`src/rtl/ar_issue_if.sv`:
```
// AR issue stage bus bundle: FIFO pop side, AXI AR channel and monitored R
// channel handshake. The issue stage uses the master view, the environment
// (FIFO plus downstream slave) uses the slave view.
interface ar_issue_if #(
    parameter int ID_WIDTH   = 4,
    parameter int ADDR_WIDTH = 32,
    parameter int LEN_WIDTH  = 4,
    parameter int SIZE_WIDTH = 3
);
    logic                  fifo_empty;
    logic                  fifo_pop;
    logic [ID_WIDTH-1:0]   fifo_ARID;
    logic [ADDR_WIDTH-1:0] fifo_ARADDR;
    logic [LEN_WIDTH-1:0]  fifo_ARLEN;
    logic [SIZE_WIDTH-1:0] fifo_ARSIZE;
    logic [1:0]            fifo_ARBURST;

    logic [ID_WIDTH-1:0]   M_ARID;
    logic [ADDR_WIDTH-1:0] M_ARADDR;
    logic [LEN_WIDTH-1:0]  M_ARLEN;
    logic [SIZE_WIDTH-1:0] M_ARSIZE;
    logic [1:0]            M_ARBURST;
    logic                  M_ARVALID;
    logic                  M_ARREADY;

    logic                  M_RVALID;
    logic                  M_RREADY;
    logic                  M_RLAST;

    modport master (
        input  fifo_empty, fifo_ARID, fifo_ARADDR, fifo_ARLEN, fifo_ARSIZE, fifo_ARBURST,
        output fifo_pop,
        output M_ARID, M_ARADDR, M_ARLEN, M_ARSIZE, M_ARBURST, M_ARVALID,
        input  M_ARREADY,
        input  M_RVALID, M_RREADY, M_RLAST
    );

    modport slave (
        output fifo_empty, fifo_ARID, fifo_ARADDR, fifo_ARLEN, fifo_ARSIZE, fifo_ARBURST,
        input  fifo_pop,
        input  M_ARID, M_ARADDR, M_ARLEN, M_ARSIZE, M_ARBURST, M_ARVALID,
        output M_ARREADY,
        output M_RVALID, M_RREADY, M_RLAST
    );
endinterface

```
`src/rtl/ar_issue.sv`:
```
// AR issue stage, rx clock domain. Pops the fall-through AR FIFO into an
// output register, drives the AR handshake and limits outstanding read bursts
// with a credit counter released on each R last-beat handshake.
// Optional stall watchdog: define AR_ISSUE_TIMEOUT_EN.
//
// state   | meaning
// --------+--------------------------------------------------
// S_EMPTY | output register empty, M_ARVALID=0
// S_HOLD  | request held in output register, M_ARVALID=1
module ar_issue #(
    parameter int   ID_WIDTH        = 4,
    parameter int   ADDR_WIDTH      = 32,
    parameter int   LEN_WIDTH       = 4,
    parameter int   SIZE_WIDTH      = 3,
    parameter int   MAX_OUTSTANDING = 4,
    parameter int   TIMEOUT_CYCLES  = 1024,
    localparam int  CNT_W           = $clog2(MAX_OUTSTANDING + 1)
) (
    input  logic             clk_rx,
    input  logic             rst_rx,
    ar_issue_if.master       bus,
    output logic [CNT_W-1:0] outstanding,
    output logic             idle,
    output logic             timeout
);
    typedef enum logic {S_EMPTY = 1'b0, S_HOLD = 1'b1} state_t;

    localparam logic [CNT_W-1:0] MAX_CNT = CNT_W'(MAX_OUTSTANDING);

    if (MAX_OUTSTANDING < 1 || TIMEOUT_CYCLES < 2) begin : g_bad_param
        $error("ar_issue: MAX_OUTSTANDING must be >=1 and TIMEOUT_CYCLES >=2");
    end

    state_t                state_q, state_d;
    logic [ID_WIDTH-1:0]   arid_q, arid_d;
    logic [ADDR_WIDTH-1:0] araddr_q, araddr_d;
    logic [LEN_WIDTH-1:0]  arlen_q, arlen_d;
    logic [SIZE_WIDTH-1:0] arsize_q, arsize_d;
    logic [1:0]            arburst_q, arburst_d;
    logic [CNT_W-1:0]      outstanding_q, outstanding_d;
    logic                  pop;
    logic                  handshake;
    logic                  rdone;

    // Pop/handshake decode, next state, payload load and credit update.
    // The credit check uses the registered count only, so a same-cycle
    // rdone never unlocks a pop at the limit.
    always_comb begin
        state_d       = state_q;
        arid_d        = arid_q;
        araddr_d      = araddr_q;
        arlen_d       = arlen_q;
        arsize_d      = arsize_q;
        arburst_d     = arburst_q;
        outstanding_d = outstanding_q;

        rdone     = bus.M_RVALID && bus.M_RREADY && bus.M_RLAST;
        handshake = (state_q == S_HOLD) && bus.M_ARREADY;
        pop       = !bus.fifo_empty && ((state_q == S_EMPTY) || bus.M_ARREADY)
                    && (outstanding_q < MAX_CNT);

        case (state_q)
            S_EMPTY: if (pop) state_d = S_HOLD;
            S_HOLD:  if (handshake && !pop) state_d = S_EMPTY;
            default: state_d = S_EMPTY;
        endcase

        if (pop) begin
            arid_d    = bus.fifo_ARID;
            araddr_d  = bus.fifo_ARADDR;
            arlen_d   = bus.fifo_ARLEN;
            arsize_d  = bus.fifo_ARSIZE;
            arburst_d = bus.fifo_ARBURST;
        end

        case ({pop, rdone})
            2'b10:   outstanding_d = outstanding_q + CNT_W'(1);
            2'b01:   if (outstanding_q != '0) outstanding_d = outstanding_q - CNT_W'(1);
            default: outstanding_d = outstanding_q;
        endcase
    end

    // State, payload and credit registers.
    always_ff @(posedge clk_rx or posedge rst_rx) begin
        if (rst_rx) begin
            state_q       <= S_EMPTY;
            arid_q        <= '0;
            araddr_q      <= '0;
            arlen_q       <= '0;
            arsize_q      <= '0;
            arburst_q     <= '0;
            outstanding_q <= '0;
        end else begin
            state_q       <= state_d;
            arid_q        <= arid_d;
            araddr_q      <= araddr_d;
            arlen_q       <= arlen_d;
            arsize_q      <= arsize_d;
            arburst_q     <= arburst_d;
            outstanding_q <= outstanding_d;
        end
    end

    assign bus.fifo_pop  = pop;
    assign bus.M_ARVALID = (state_q == S_HOLD);
    assign bus.M_ARID    = arid_q;
    assign bus.M_ARADDR  = araddr_q;
    assign bus.M_ARLEN   = arlen_q;
    assign bus.M_ARSIZE  = arsize_q;
    assign bus.M_ARBURST = arburst_q;
    assign outstanding   = outstanding_q;
    assign idle          = (outstanding_q == '0) && (state_q == S_EMPTY);

`ifdef AR_ISSUE_TIMEOUT_EN
    localparam int TO_W = $clog2(TIMEOUT_CYCLES);
    localparam logic [TO_W-1:0] TO_LAST = TO_W'(TIMEOUT_CYCLES - 1);

    logic [TO_W-1:0] stall_cnt_q, stall_cnt_d;
    logic            timeout_q, timeout_d;
    logic            stall;

    // Stall run length, saturating at the limit; flag is sticky until reset.
    always_comb begin
        stall       = (state_q == S_HOLD) && !bus.M_ARREADY;
        stall_cnt_d = '0;
        if (stall) begin
            stall_cnt_d = (stall_cnt_q == TO_LAST) ? stall_cnt_q : stall_cnt_q + TO_W'(1);
        end
        timeout_d = timeout_q || (stall_cnt_d == TO_LAST);
    end

    // Watchdog registers.
    always_ff @(posedge clk_rx or posedge rst_rx) begin
        if (rst_rx) begin
            stall_cnt_q <= '0;
            timeout_q   <= 1'b0;
        end else begin
            stall_cnt_q <= stall_cnt_d;
            timeout_q   <= timeout_d;
        end
    end

    assign timeout = timeout_q;
`else
    assign timeout = 1'b0;
`endif

`ifndef SYNTHESIS
    // A last beat with nothing outstanding means the slave broke protocol.
    a_no_rdone_underflow: assert property (@(posedge clk_rx) disable iff (rst_rx)
        !(rdone && (outstanding_q == '0)));
`endif

endmodule

```
`src/flat_wrapper.sv`:
```
// flat-port wrapper written by rule: the top's interface ports become plain ports
module ar_issue_flat 
#(
    parameter int   ID_WIDTH        = 4,
    parameter int   ADDR_WIDTH      = 32,
    parameter int   LEN_WIDTH       = 4,
    parameter int   SIZE_WIDTH      = 3,
    parameter int   MAX_OUTSTANDING = 4,
    parameter int   TIMEOUT_CYCLES  = 1024,
    localparam int  CNT_W           = $clog2(MAX_OUTSTANDING + 1)
)
  (clk_rx, rst_rx, outstanding, idle, timeout, bus_fifo_empty, bus_fifo_ARID, bus_fifo_ARADDR, bus_fifo_ARLEN, bus_fifo_ARSIZE, bus_fifo_ARBURST, bus_fifo_pop, bus_M_ARID, bus_M_ARADDR, bus_M_ARLEN, bus_M_ARSIZE, bus_M_ARBURST, bus_M_ARVALID, bus_M_ARREADY, bus_M_RVALID, bus_M_RREADY, bus_M_RLAST);
  ar_issue_if #(.ID_WIDTH(ID_WIDTH), .ADDR_WIDTH(ADDR_WIDTH), .LEN_WIDTH(LEN_WIDTH), .SIZE_WIDTH(SIZE_WIDTH)) bus_i ();
  input  logic clk_rx;
  input  logic rst_rx;
  output logic [CNT_W-1:0] outstanding;
  output logic idle;
  output logic timeout;
  input wire logic [$bits(bus_i.fifo_empty)-1:0] bus_fifo_empty;
  input wire logic [$bits(bus_i.fifo_ARID)-1:0] bus_fifo_ARID;
  input wire logic [$bits(bus_i.fifo_ARADDR)-1:0] bus_fifo_ARADDR;
  input wire logic [$bits(bus_i.fifo_ARLEN)-1:0] bus_fifo_ARLEN;
  input wire logic [$bits(bus_i.fifo_ARSIZE)-1:0] bus_fifo_ARSIZE;
  input wire logic [$bits(bus_i.fifo_ARBURST)-1:0] bus_fifo_ARBURST;
  output wire logic [$bits(bus_i.fifo_pop)-1:0] bus_fifo_pop;
  output wire logic [$bits(bus_i.M_ARID)-1:0] bus_M_ARID;
  output wire logic [$bits(bus_i.M_ARADDR)-1:0] bus_M_ARADDR;
  output wire logic [$bits(bus_i.M_ARLEN)-1:0] bus_M_ARLEN;
  output wire logic [$bits(bus_i.M_ARSIZE)-1:0] bus_M_ARSIZE;
  output wire logic [$bits(bus_i.M_ARBURST)-1:0] bus_M_ARBURST;
  output wire logic [$bits(bus_i.M_ARVALID)-1:0] bus_M_ARVALID;
  input wire logic [$bits(bus_i.M_ARREADY)-1:0] bus_M_ARREADY;
  input wire logic [$bits(bus_i.M_RVALID)-1:0] bus_M_RVALID;
  input wire logic [$bits(bus_i.M_RREADY)-1:0] bus_M_RREADY;
  input wire logic [$bits(bus_i.M_RLAST)-1:0] bus_M_RLAST;
  assign bus_i.fifo_empty = bus_fifo_empty;
  assign bus_i.fifo_ARID = bus_fifo_ARID;
  assign bus_i.fifo_ARADDR = bus_fifo_ARADDR;
  assign bus_i.fifo_ARLEN = bus_fifo_ARLEN;
  assign bus_i.fifo_ARSIZE = bus_fifo_ARSIZE;
  assign bus_i.fifo_ARBURST = bus_fifo_ARBURST;
  assign bus_fifo_pop = bus_i.fifo_pop;
  assign bus_M_ARID = bus_i.M_ARID;
  assign bus_M_ARADDR = bus_i.M_ARADDR;
  assign bus_M_ARLEN = bus_i.M_ARLEN;
  assign bus_M_ARSIZE = bus_i.M_ARSIZE;
  assign bus_M_ARBURST = bus_i.M_ARBURST;
  assign bus_M_ARVALID = bus_i.M_ARVALID;
  assign bus_i.M_ARREADY = bus_M_ARREADY;
  assign bus_i.M_RVALID = bus_M_RVALID;
  assign bus_i.M_RREADY = bus_M_RREADY;
  assign bus_i.M_RLAST = bus_M_RLAST;
  ar_issue #(.ID_WIDTH(ID_WIDTH), .ADDR_WIDTH(ADDR_WIDTH), .LEN_WIDTH(LEN_WIDTH), .SIZE_WIDTH(SIZE_WIDTH), .MAX_OUTSTANDING(MAX_OUTSTANDING), .TIMEOUT_CYCLES(TIMEOUT_CYCLES)) u_core (.clk_rx(clk_rx), .rst_rx(rst_rx), .bus(bus_i), .outstanding(outstanding), .idle(idle), .timeout(timeout));
endmodule
```
`config.mk`:
```
export PLATFORM = ihp-sg13g2
export DESIGN_NAME = ar_issue_flat
export DESIGN_NICKNAME = d
export VERILOG_FILES = /design/src/rtl/ar_issue_if.sv /design/src/rtl/ar_issue.sv /design/src/flat_wrapper.sv
export SDC_FILE = /design/constraint.sdc
export NUM_CORES = 1
export LEC_CHECK = 0
export BUFFER_PORTS_ARGS = -buffer_cell sg13g2_buf_2
export CORE_ASPECT_RATIO = 0.75
export CORE_MARGIN = 20
export CORE_UTILIZATION = 51
export DETAILED_ROUTE_END_ITERATION = 8
export PLACE_DENSITY_LB_ADDON = 0.08
export SLEW_MARGIN = 5
export SYNTH_ARGS = -nofsm -noshare
export SYNTH_HDL_FRONTEND = slang
export SYNTH_SLANG_ARGS = --single-unit
```
`constraint.sdc`:
```
create_clock -name clk_rx -period 3.1 [get_ports clk_rx]
set_input_delay 0.465 -clock clk_rx [delete_from_list [all_inputs] [get_ports clk_rx]]
set_output_delay 0.465 -clock clk_rx [all_outputs]
set_load 0.01 [all_outputs]
```
==> run metrics, run 1 <==
Root Driver buf_4; min setup slack post-route 1497 ps; HP Class reg -> reg; outcome complete, no violations; Setup TNS 0 ps; RSZ-0062 raised after global routing no; Static Leak 158.6 nW; Remaining DRCs 0; Worst Setup Start Kind input port; Wirelength per Cell 31.18 um; Synth-to-Final Area Change 26.39%; Final Cycle Share 51.70%; Clock power frac 11.7%; Slew Viols, Final 0; # resized after CTS 0; Max Buffers Root-to-Sink 2; largest net degree at the start of global routing 9; die width 138.3 um; switch share 21.86%; Placement Cell Area 4498 sq um; Critical Path AT 1140 ps; FMAX 0.6240 GHz; final cell count without fillers 251; Place WS 1347 ps; Final ANT Viol Nets 0; first-pass GRT wire length 11380 um; core box area 6662 sq um; Tot GR Track Use 6.942%; DRT iter0 DRCs 79; critical path's slowest cell buf_1; Avg Inst Size Synth 29.30 sq um; most used cell, CP buf_2; CP Capture Type output port; CTS buffer count 9; clock slew at the register clock pins of the worst setup and hold paths 50 ps; Power Dens Cells 466.1 nW/um^2; minimum clock period 1603 ps; top_reg_cell synth dfrbpq_1; nets@finish 298; share of layout cells above drive strength 1 47.41%; Port-buffer cells 102; Comb pwr share 26.3%; Yosys reg bits 49; sequential area share after synthesis 65.01%; # setup viols final 0; NetSw 0.4756 mW; Die ar. 15720 sq um; DR vias 1344; worst skew pair latency 230 ps; Post-Route Skew 1.669 ps; Multi-input gate area 1041 sq um; critical path type in -> out; depth of the CTS H-tree 3; postcts setup bufs 0; P_int 1.700 mW; FF/Latch Area 2400 sq um; Inst Count DP 235; initial core utilization 55.42%; final core occ 70.04%; Critical Path RT 2630 ps; number of vias per cell 5.355; crit-path max FO 8; max-cap check violation count 0; gpl congestion 0.6029; grt total ovfl 0; number of global-route vias before repair 1529; warnings from Yosys 1; max-fanout violation count 0; initial antenna violation count 0; crit-path max cell delay 200 ps; worst-path cell chain buf_2 > nand2b_2 > nand2_2 > buf_1 > inv_1 > buf_2; sequential power share 62.1%; Tapcell Cnt 0; Fin. Hold Viols 0; DP HPWL 6429 um; worst slew pin tran 237.4 ps; first-pass detailed-route iteration total 4; filler instances 305; Rel. slew slack 90.53%; commonest non-fill, non-tap cells in the layout 102 x buf_2, 49 x dfrbpq_1, 41 x mux2_1, 14 x buf_1, 11 x inv_1; synthesized area 3692 sq um; post-route cell area 4667 sq um; Die Height 113.7 um; VDD IR-drop max 3195 uV; most common cell after layout, fill and taps aside buf_2; clock sinks 49; Rows 18; n_diodes 0; Syn Inst Count 126; boundary pin count 104; CTS Hold Bufs 0; CTS tree built; Total Wirelength 7827 um; count of different cell masters after synthesis 22; Syn Nets 178
-- metal layers --
layer	part of all wire (%)	global-route usage, %	wire, um	vias up
Metal5	0	0	0	-
Metal4	0.70	0	55	0
Metal3	46	11.54	3631	11
Metal2	53	17.02	4140	611
Metal1	-	-	-	722
-- power by group through the flow --
stage / combinational [mW] / sequential [mW] / clock, mW
2_1_floorplan: 0.245 / 1.41 / 0
5_1_grt: 0.621 / 1.37 / 0.282
3_5_place_dp: 0.584 / 1.36 / 0
4_1_cts: 0.588 / 1.35 / 0.259
3_3_place_gp: 0.571 / 1.36 / 0
6_report: 0.572 / 1.35 / 0.254
-- cells in the mapped netlist (2+ instances only) --
library cell,instances,area (sq um)
o21ai_1,3,27.22
inv_1,4,21.77
nor2_1,4,29.03
dfrbpq_1,49,2400
buf_16,4,181.4
mux2_2,5,99.79
mux2_1,41,743.9
a221oi_1,2,29.03
-- flip-flops by register name, summed over array words and instances (netlist names) --
signal	cells
u_core.bus.M_ARBURST	2
u_core.outstanding	3
u_core.bus.M_ARVALID	1
u_core.bus.M_ARID	4
u_core.bus.M_ARLEN	4
u_core.bus.M_ARADDR	32
u_core.bus.M_ARSIZE	3
-- worst paths after layout --
kind	start	to	slack, ps	cells past startpoint
worst max-delay path	bus_M_ARREADY	bus_fifo_pop	1500	6
worst min-delay path	u_core.bus.M_ARADDR[3]	u_core.bus.M_ARADDR[3]	320	1
worst max register to register	u_core.outstanding[2]	u_core.bus.M_ARADDR[31]	1700	6
worst min register to register	u_core.bus.M_ARADDR[3]	u_core.bus.M_ARADDR[3]	320	1
max in group asynchronous	rst_rx	u_core.bus.M_ARVALID	2050	4
min in group asynchronous	rst_rx	u_core.bus.M_ARADDR[28]	550	2
-- through the flow --
step | hold slack, ps | power (mW)
3_3_place_gp | 307.9 | 1.926
2_1_floorplan | 322.5 | 1.650
5_1_grt | 330.7 | 2.277
3_5_place_dp | 309.0 | 1.945
6_report | 320.3 | 2.175
4_1_cts | 323.9 | 2.202
-- critical path: cells and delay by family --
| kind | cells | cell delay, ps |
|---|---|---|
| simple gates | 2 | 220 |
| buf+inv | 4 | 460 |
-- layout make-up --
type                       instances  area share, %
clock buffer                       9          2.799
clock inverter                     7         0.8165
inverter                           4         0.4666
multi-input combinational         65          22.32
sequential                        49          51.44
tie                                1         0.1555
timing repair buffer             116          22.01
-- kinds of logic (layout without fill, tap and decap cells) --
| group | Yosys count | in the layout | share of synthesized area (%) |
|---|---|---|---|
| AOI/OAI and AO/OA | 6 | 6 | 1.867 |
| xor gates and xnor gates | 1 | 1 | 0.3931 |
| buffers and inverters | 11 | 136 | 6.585 |
| DFF | 49 | 49 | 65.01 |
| muxes | 46 | 46 | 22.85 |
| other | 1 | 1 | 0.1966 |
| and+or+nand+nor | 12 | 12 | 3.096 |
(Power assumes the default switching activity.)
==> inputs of run 2 (changes only) <==
--- a/config.mk
+++ b/config.mk
@@ -5,10 +5,11 @@
 export SDC_FILE = /design/constraint.sdc
 export NUM_CORES = 1
 export LEC_CHECK = 0
+export ABC_AREA = 1
 export BUFFER_PORTS_ARGS = -buffer_cell sg13g2_buf_2
 export CORE_ASPECT_RATIO = 0.75
 export CORE_MARGIN = 20
-export CORE_UTILIZATION = 51
+export CORE_UTILIZATION = 47
 export DETAILED_ROUTE_END_ITERATION = 8
 export PLACE_DENSITY_LB_ADDON = 0.08
 export SLEW_MARGIN = 5
==> constraint.sdc (replaced) <==
create_clock -name clk_rx -period 1.7 [get_ports clk_rx]
set_input_delay 0.255 -clock clk_rx [delete_from_list [all_inputs] [get_ports clk_rx]]
set_output_delay 0.255 -clock clk_rx [all_outputs]
set_load 0.01 [all_outputs]
==> run 2 against run 1 <==
Routed wire length is 4.0% lower. Total power grew 95%. Utilization decreased by 5.9 points. Clock skew about the same. Sequential cell count did not move. Clock power is 80% higher. Count of clock-buffer cells in the layout did not move. Non-clock buffer count rose by 2. Critical path type is now reg -> out. Highest routed layer unchanged.
==> run metrics, run 2 <==
Tot GR Track Use 6.385% (was 6.942%); grt total ovfl 0 (unchanged); clock slew at the register clock pins of the worst setup and hold paths 50 ps (about the same); share of layout cells above drive strength 1 49.22% (was 47.41%); CTS tree built (unchanged); max-fanout violation count 0 (unchanged); outcome complete, no violations (unchanged); Die ar. 16720 sq um (was 15720 sq um); CTS Hold Bufs 0 (unchanged); Root Driver buf_4 (unchanged); nets@finish 305 (was 298); clock sinks 49 (unchanged); number of vias per cell 5.167 (was 5.355); Synth-to-Final Area Change 26.35% (was 26.39%); critical path type reg -> out (was in -> out); crit-path max FO 4 (was 8); depth of the CTS H-tree 3 (unchanged); Die Height 117.1 um (was 113.7 um); FMAX 0.9179 GHz; Post-Route Skew 1.734 ps (was 1.669 ps); Metal3 usage 10.09% (was 11.54%); Port-buffer cells 102 (unchanged); first-pass GRT wire length 11190 um (was 11380 um); post-route cell area 4707 sq um (was 4667 sq um); commonest non-fill, non-tap cells in the layout 105 x buf_2, 49 x dfrbpq_1, 39 x mux2_1, 13 x buf_1, 11 x inv_1 (was 102 x buf_2, 49 x dfrbpq_1, 41 x mux2_1, 14 x buf_1, 11 x inv_1); worst setup path end idle (was bus_fifo_pop); Syn Nets 182 (was 178); Max Buffers Root-to-Sink 2 (unchanged); boundary pin count 104 (unchanged); DP HPWL 6325 um (was 6429 um); Remaining DRCs 0 (unchanged); count of different cell masters after synthesis 18 (was 22); final core occ 64.10% (was 70.04%); die width 142.8 um (was 138.3 um); Static Leak 199.9 nW (was 158.6 nW); number of global-route vias before repair 1559 (was 1529); most common cell after layout, fill and taps aside buf_2 (unchanged); global route hottest layer Metal2 (unchanged); synthesized area 3725 sq um (was 3692 sq um); area leader, netlist dfrbpq_1 (unchanged); # setup viols final 0 (unchanged); top_reg_cell synth dfrbpq_1 (unchanged); initial core utilization 50.73% (was 55.42%); min setup slack post-route 610.5 ps (was 1497 ps); FF-to-FF Start u_core.outstanding[2] (unchanged); minimum clock period 1090 ps; Avg Inst Size Synth 28.65 sq um (was 29.30 sq um); Setup TNS 0 ps (unchanged); Power Dens Cells 902.5 nW/um^2 (was 466.1 nW/um^2); synth cell count leaders 49 x dfrbpq_1, 39 x mux2_1, 7 x nand2_1 (was 49 x dfrbpq_1, 41 x mux2_1, 5 x mux2_2); Slew Viols, Final 0 (unchanged); core box area 7343 sq um (was 6662 sq um); Inst Count DP 242 (was 235); max reg flops 32 (unchanged); gpl congestion 0.5757 (was 0.6029); worst slew pin tran 237.2 ps (was 237.4 ps); Place WS 516.5 ps (was 1347 ps); Critical Path AT 830 ps (was 1140 ps); HP Class in -> reg (was reg -> reg); Overall Power 4.248 mW (was 2.175 mW); Global Route Metal4 Usage 0% (unchanged); hold slack 209.5 ps (was 320.3 ps); DR vias 1333 (was 1344); Tapcell Cnt 0 (unchanged); FF-to-FF path depth 5 (was 6); DRT iter0 DRCs 64 (was 79); Total Wirelength 7515 um (was 7827 um); warnings from Yosys 1 (unchanged); Final Cycle Share 64.09%; Placement Cell Area 4538 sq um (was 4498 sq um); Metal2 usage 16.06% (was 17.02%); # resized after CTS 0 (unchanged); initial antenna violation count 0 (unchanged); min-delay src bus_fifo_ARADDR[7] (was u_core.bus.M_ARADDR[3]); Rows 19 (was 18); final cell count without fillers 258 (was 251); n_diodes 0 (unchanged); Syn Inst Count 130 (was 126); Reg2Reg Setup Slack 650 ps (was 1700 ps); Critical Path RT 1440 ps (was 2630 ps); max-cap check violation count 0 (unchanged); CTS buffer count 9 (unchanged); largest cells by area after synthesis dfrbpq_1 64%, mux2_1 19%, buf_16 6.1%, mux2_2 3.2%, nand2_1 1.4% (was dfrbpq_1 65%, mux2_1 20%, buf_16 4.9%, mux2_2 2.7%, a221oi_1 0.79%); most common cell in the netlist dfrbpq_1 (unchanged); Worst Setup Start Kind register (was input port); VDD IR-drop max 6532 uV (was 3195 uV); worst skew pair latency 230 ps (about the same); sequential area share after synthesis 64.44% (was 65.01%); postcts setup bufs 0 (unchanged); first-pass detailed-route iteration total 4 (unchanged); Yosys reg bits 49 (unchanged); Critical R2R Capture u_core.bus.M_ARADDR[14] (was u_core.bus.M_ARADDR[31]); Synth top area share 64.44% (was 65.01%); Fin. Hold Viols 0 (unchanged); Wirelength per Cell 29.13 um (was 31.18 um); largest net degree at the start of global routing 9 (unchanged); CP Capture Type output port (unchanged); RSZ-0062 raised after global routing no (unchanged); Rel. slew slack 90.54% (was 90.53%); Final ANT Viol Nets 0 (unchanged); Worst setup startpoint u_core.outstanding[0] (was bus_M_ARREADY)
-- run 2: cell count changes after synthesis, moves of 2 or more --
cell,previous run,this run
nand2_1,0,7
nand2_2,1,4
o21ai_1,3,0
a221oi_1,2,0
mux2_1,41,39
xor2_1,0,2
-- run 2: final cells by class --
cell class | count | area (sq um)
Clock inverter | 7 | 38.10
Tie cell | 1 | 7.258
Clock buffer | 9 | 130.6
Sequential cell | 49 | 2400
Multi-Input combinational cell | 69 | 1054
Inverter | 5 | 29.03
Fill cell | 355 | 2636
Timing Repair Buffer | 118 | 1047
-- run 2: cells by family (layout without fill, tap and decap cells) --
logic type,count (synthesis),after routing,synth area share (%)
flip-flops,49,49,64.44
multiplexers,45,45,22.21
AND/OR/NAND/NOR,20,20,4.676
buffers and inverters,11,139,7.063
XOR/XNOR,3,3,1.169
other,1,1,0.1948
AO/OA/AOI/OAI,1,1,0.2435
-- run 2: worst min path at each step --
stage / endpoint / slack, ps / cells past startpoint
6_report: u_core.bus.M_ARADDR[7] / 210 / 2
5_1_grt: u_core.bus.M_ARADDR[13] / 180 / 2
4_1_cts: u_core.bus.M_ARADDR[9] / 190 / 2
3_5_place_dp: u_core.outstanding[0] / 290 / 1
3_3_place_gp: u_core.outstanding[0] / 300 / 1
2_1_floorplan: u_core.outstanding[0] / 300 / 1
-- run 2: worst max-delay path, cell delays in order, from the launching register on --
cell      delay, ps
dfrbpq_1        210
nor2_1          120
nand2_1         110
nor2_1           70
buf_2           100
-- run 2: power breakdown --
| part | switching, mW | internal, mW |
|---|---|---|
| Clock | 0.249 | 0.207 |
| Sequential | 0.203 | 2.34 |
| Combinational | 0.518 | 0.732 |
-- run 2: layer usage --
metal,share of wire [%],wire [um]
Metal2,54,4084
Metal3,45,3398
Metal4,0.44,33
Metal5,0,0
==> inputs of run 3 (changes only) <==
--- a/config.mk
+++ b/config.mk
@@ -5,11 +5,11 @@
 export SDC_FILE = /design/constraint.sdc
 export NUM_CORES = 1
 export LEC_CHECK = 0
-export ABC_AREA = 1
+export ABC_AREA = 0
 export BUFFER_PORTS_ARGS = -buffer_cell sg13g2_buf_2
 export CORE_ASPECT_RATIO = 0.75
 export CORE_MARGIN = 20
-export CORE_UTILIZATION = 47
+export CORE_UTILIZATION = 43
 export DETAILED_ROUTE_END_ITERATION = 8
 export PLACE_DENSITY_LB_ADDON = 0.08
 export SLEW_MARGIN = 5
==> constraint.sdc (replaced) <==
create_clock -name clk_rx -period 0.9 [get_ports clk_rx]
set_input_delay 0.135 -clock clk_rx [delete_from_list [all_inputs] [get_ports clk_rx]]
set_output_delay 0.135 -clock clk_rx [all_outputs]
set_load 0.01 [all_outputs]
==> run 3 against run 2 <==
The flow now finishes with violations (negative setup slack). Largest cell class unchanged. Count of clock-buffer cells in the layout stayed put. Die area rose by 5.7%. Global-route usage fell by 0.074 points. Clock skew grew 1.6 ps. First-iteration DRC count is 3.1% higher.
==> run metrics, run 3 (same netlist as run 1, synthesis figures left out) <==
Overall Power 7.695 mW (was 4.248 mW); outcome complete, but fails checks (was complete, no violations); DR vias 1417 (was 1333); clock slew at the register clock pins of the worst setup and hold paths 50 ps (about the same); Remaining DRCs 0 (unchanged); most used cell, CP buf_16 (was nor2_1); Tot GR Track Use 6.312% (was 6.385%); HP Class in -> reg (unchanged); initial antenna violation count 0 (unchanged); largest net degree at the start of global routing 9 (unchanged); Setup TNS -42.67 ps (was 0 ps); Die ar. 17680 sq um (was 16720 sq um); boundary pin count 104 (unchanged); worst skew pair latency 230 ps (about the same); Post-Route Skew 3.336 ps (was 1.734 ps); worst-path cell chain nor2_2 > nand2_2 > buf_8 > buf_16 > buf_16 > mux2_1 (was nor2_1 > nand2_1 > nor2_1 > buf_2); Max Buffers Root-to-Sink 2 (unchanged); WHS Path Cells 2 (unchanged); Critical Path AT 1030 ps (was 830 ps); max-cap check violation count 0 (unchanged); Total Wirelength 8124 um (was 7515 um); Reg2Reg Setup Slack -10 ps (was 650 ps); Synth-to-Final Area Change 40.74% (was 26.35%); filler instances 392 (was 355); FF/Latch Area 2404 sq um (was 2400 sq um); critical path's slowest cell dfrbpq_2 (was dfrbpq_1); die width 147 um (was 142.8 um); FF-to-FF Start u_core.outstanding[2] (unchanged); final core occ 64.50% (was 64.10%); post-route cell area 5196 sq um (was 4707 sq um); CTS buffer count 9 (unchanged); FMAX 1.099 GHz; share of layout cells above drive strength 1 52.61% (was 49.22%); crit-path max cell delay 200 ps (was 210 ps); Worst Setup Start Kind register (unchanged); commonest non-fill, non-tap cells in the layout 103 x buf_2, 47 x dfrbpq_1, 41 x mux2_1, 14 x buf_1, 10 x buf_4 (was 105 x buf_2, 49 x dfrbpq_1, 39 x mux2_1, 13 x buf_1, 11 x inv_1); first-pass GRT wire length 11710 um (was 11190 um); first-pass detailed-route iteration total 4 (unchanged); failing checks negative setup slack; Critical Path RT 1020 ps (was 1440 ps); Wirelength per Cell 30.31 um (was 29.13 um); final cell count without fillers 268 (was 258); initial core utilization 45.83% (was 50.73%); n_diodes 0 (unchanged); # setup viols final 14 (was 0); Final Cycle Share 101.1%; DRT iter0 DRCs 66 (was 64); Multi-input gate area 1052 sq um (was 1054 sq um); FF-to-FF path depth 6 (was 5); nets@finish 315 (was 305); grt total ovfl 0 (unchanged); number of vias per cell 5.287 (was 5.167); CP Capture Type register (was output port); delay-heaviest family, CP buffers and inverters (was simple AND/OR/NAND/NOR gates); VDD IR-drop max 10660 uV (was 6532 uV); Static Leak 223.2 nW (was 199.9 nW); Tapcell Cnt 0 (unchanged); critical path type reg -> reg (was reg -> out); CTS tree built (unchanged); max reg flops 32 (unchanged); DP HPWL 6480 um (was 6325 um); core box area 8056 sq um (was 7343 sq um); Root Driver buf_4 (unchanged); min setup slack post-route -9.537 ps (was 610.5 ps); Rel. slew slack 91.95% (was 90.54%); Worst setup startpoint u_core.outstanding[2] (was u_core.outstanding[0]); clock sinks 49 (unchanged); Slew Viols, Final 0 (unchanged); most common cell after layout, fill and taps aside buf_2 (unchanged); worst slew pin tran 202.0 ps (was 237.2 ps); minimum clock period 909.5 ps; buffer and inverter count on the worst path 3 (was 1); depth of the CTS H-tree 3 (unchanged); max-fanout violation count 0 (unchanged); Port-buffer cells 102 (unchanged); Rows 20 (was 19); min-delay src bus_fifo_empty (was bus_fifo_ARADDR[7]); gpl congestion 0.5721 (was 0.5757); Placement Cell Area 4714 sq um (was 4538 sq um); Power Dens Cells 1481 nW/um^2 (was 902.5 nW/um^2); Final ANT Viol Nets 0 (unchanged); number of global-route vias before repair 1586 (was 1559); Die Height 120.3 um (was 117.1 um); RSZ-0062 raised after global routing yes (was no); crit-path max FO 8 (was 4); Fin. Hold Viols 0 (unchanged); Critical R2R Capture u_core.bus.M_ARBURST[0] (was u_core.bus.M_ARADDR[14]); Inst Count DP 241 (was 242); Worst Hold End u_core.bus.M_ARVALID (was u_core.bus.M_ARADDR[7])
## run 3: cell types whose count changed in the layout (fill, tap and decap cells not counted), sizes merged, moves of 2 or more
cell,change
a221oi,+2
nand2,-10
xor2,-2
buf,+15
o21ai,+3
## run 3: through the flow
stage               hold slack [ps]  setup WS (ps)
floorplan                     208.8          78.20
global placement              285.0          32.83
detailed placement            289.5          10.76
CTS                           36.93         -1.335
global route                  29.85         -61.41
finish                        54.80         -9.537
## run 3: worst max-delay path by stage
| stage | to | slack, ps | cells after the start |
|---|---|---|---|
| after floorplan | u_core.bus.M_ARADDR[0] | 80 | 5 |
| after global placement | u_core.bus.M_ARADDR[22] | 30 | 5 |
| after global routing | u_core.outstanding[0] | -60 | 6 |
| after CTS | u_core.bus.M_ARADDR[9] | -1 | 6 |
| final | u_core.bus.M_ARBURST[0] | -10 | 6 |
| after detailed placement | u_core.bus.M_ARADDR[9] | 10 | 6 |
## run 3: metal layers
layer / GRT usage, % / wire, um / vias up / part of all wire [%]
Metal5: 0 / 0 / - / 0
Metal3: 10.18 / 3721 / 15 / 46
Metal1: - / - / 763 / -
Metal4: 0 / 49 / 0 / 0.60
Metal2: 15.82 / 4353 / 639 / 54
## run 3: power by group
part	total [mW]	internal (mW)	switching [mW]
clock	0.872	0.392	0.481
sequential	4.69	4.32	0.366
combinational	2.13	1.30	0.830
## run 3: cell type report
class | count | share of cell area (%)
multi-input combinational | 65 | 20.25
clock inverter | 7 | 0.7332
inverter | 4 | 0.5587
timing repair buffer | 133 | 29.54
clock buffer | 9 | 2.514
tie | 1 | 0.1397
sequential | 49 | 46.26
## run 3: repair_timing
action / CTS / global route
hold buffers: 0 / 0
endpoints found under the hold margin: 0 / 0
endpoints found under the setup margin: 2 / 36
setup buffers: 1 / 10
pin swaps: 2 / 2
resized for setup: 7 / 13
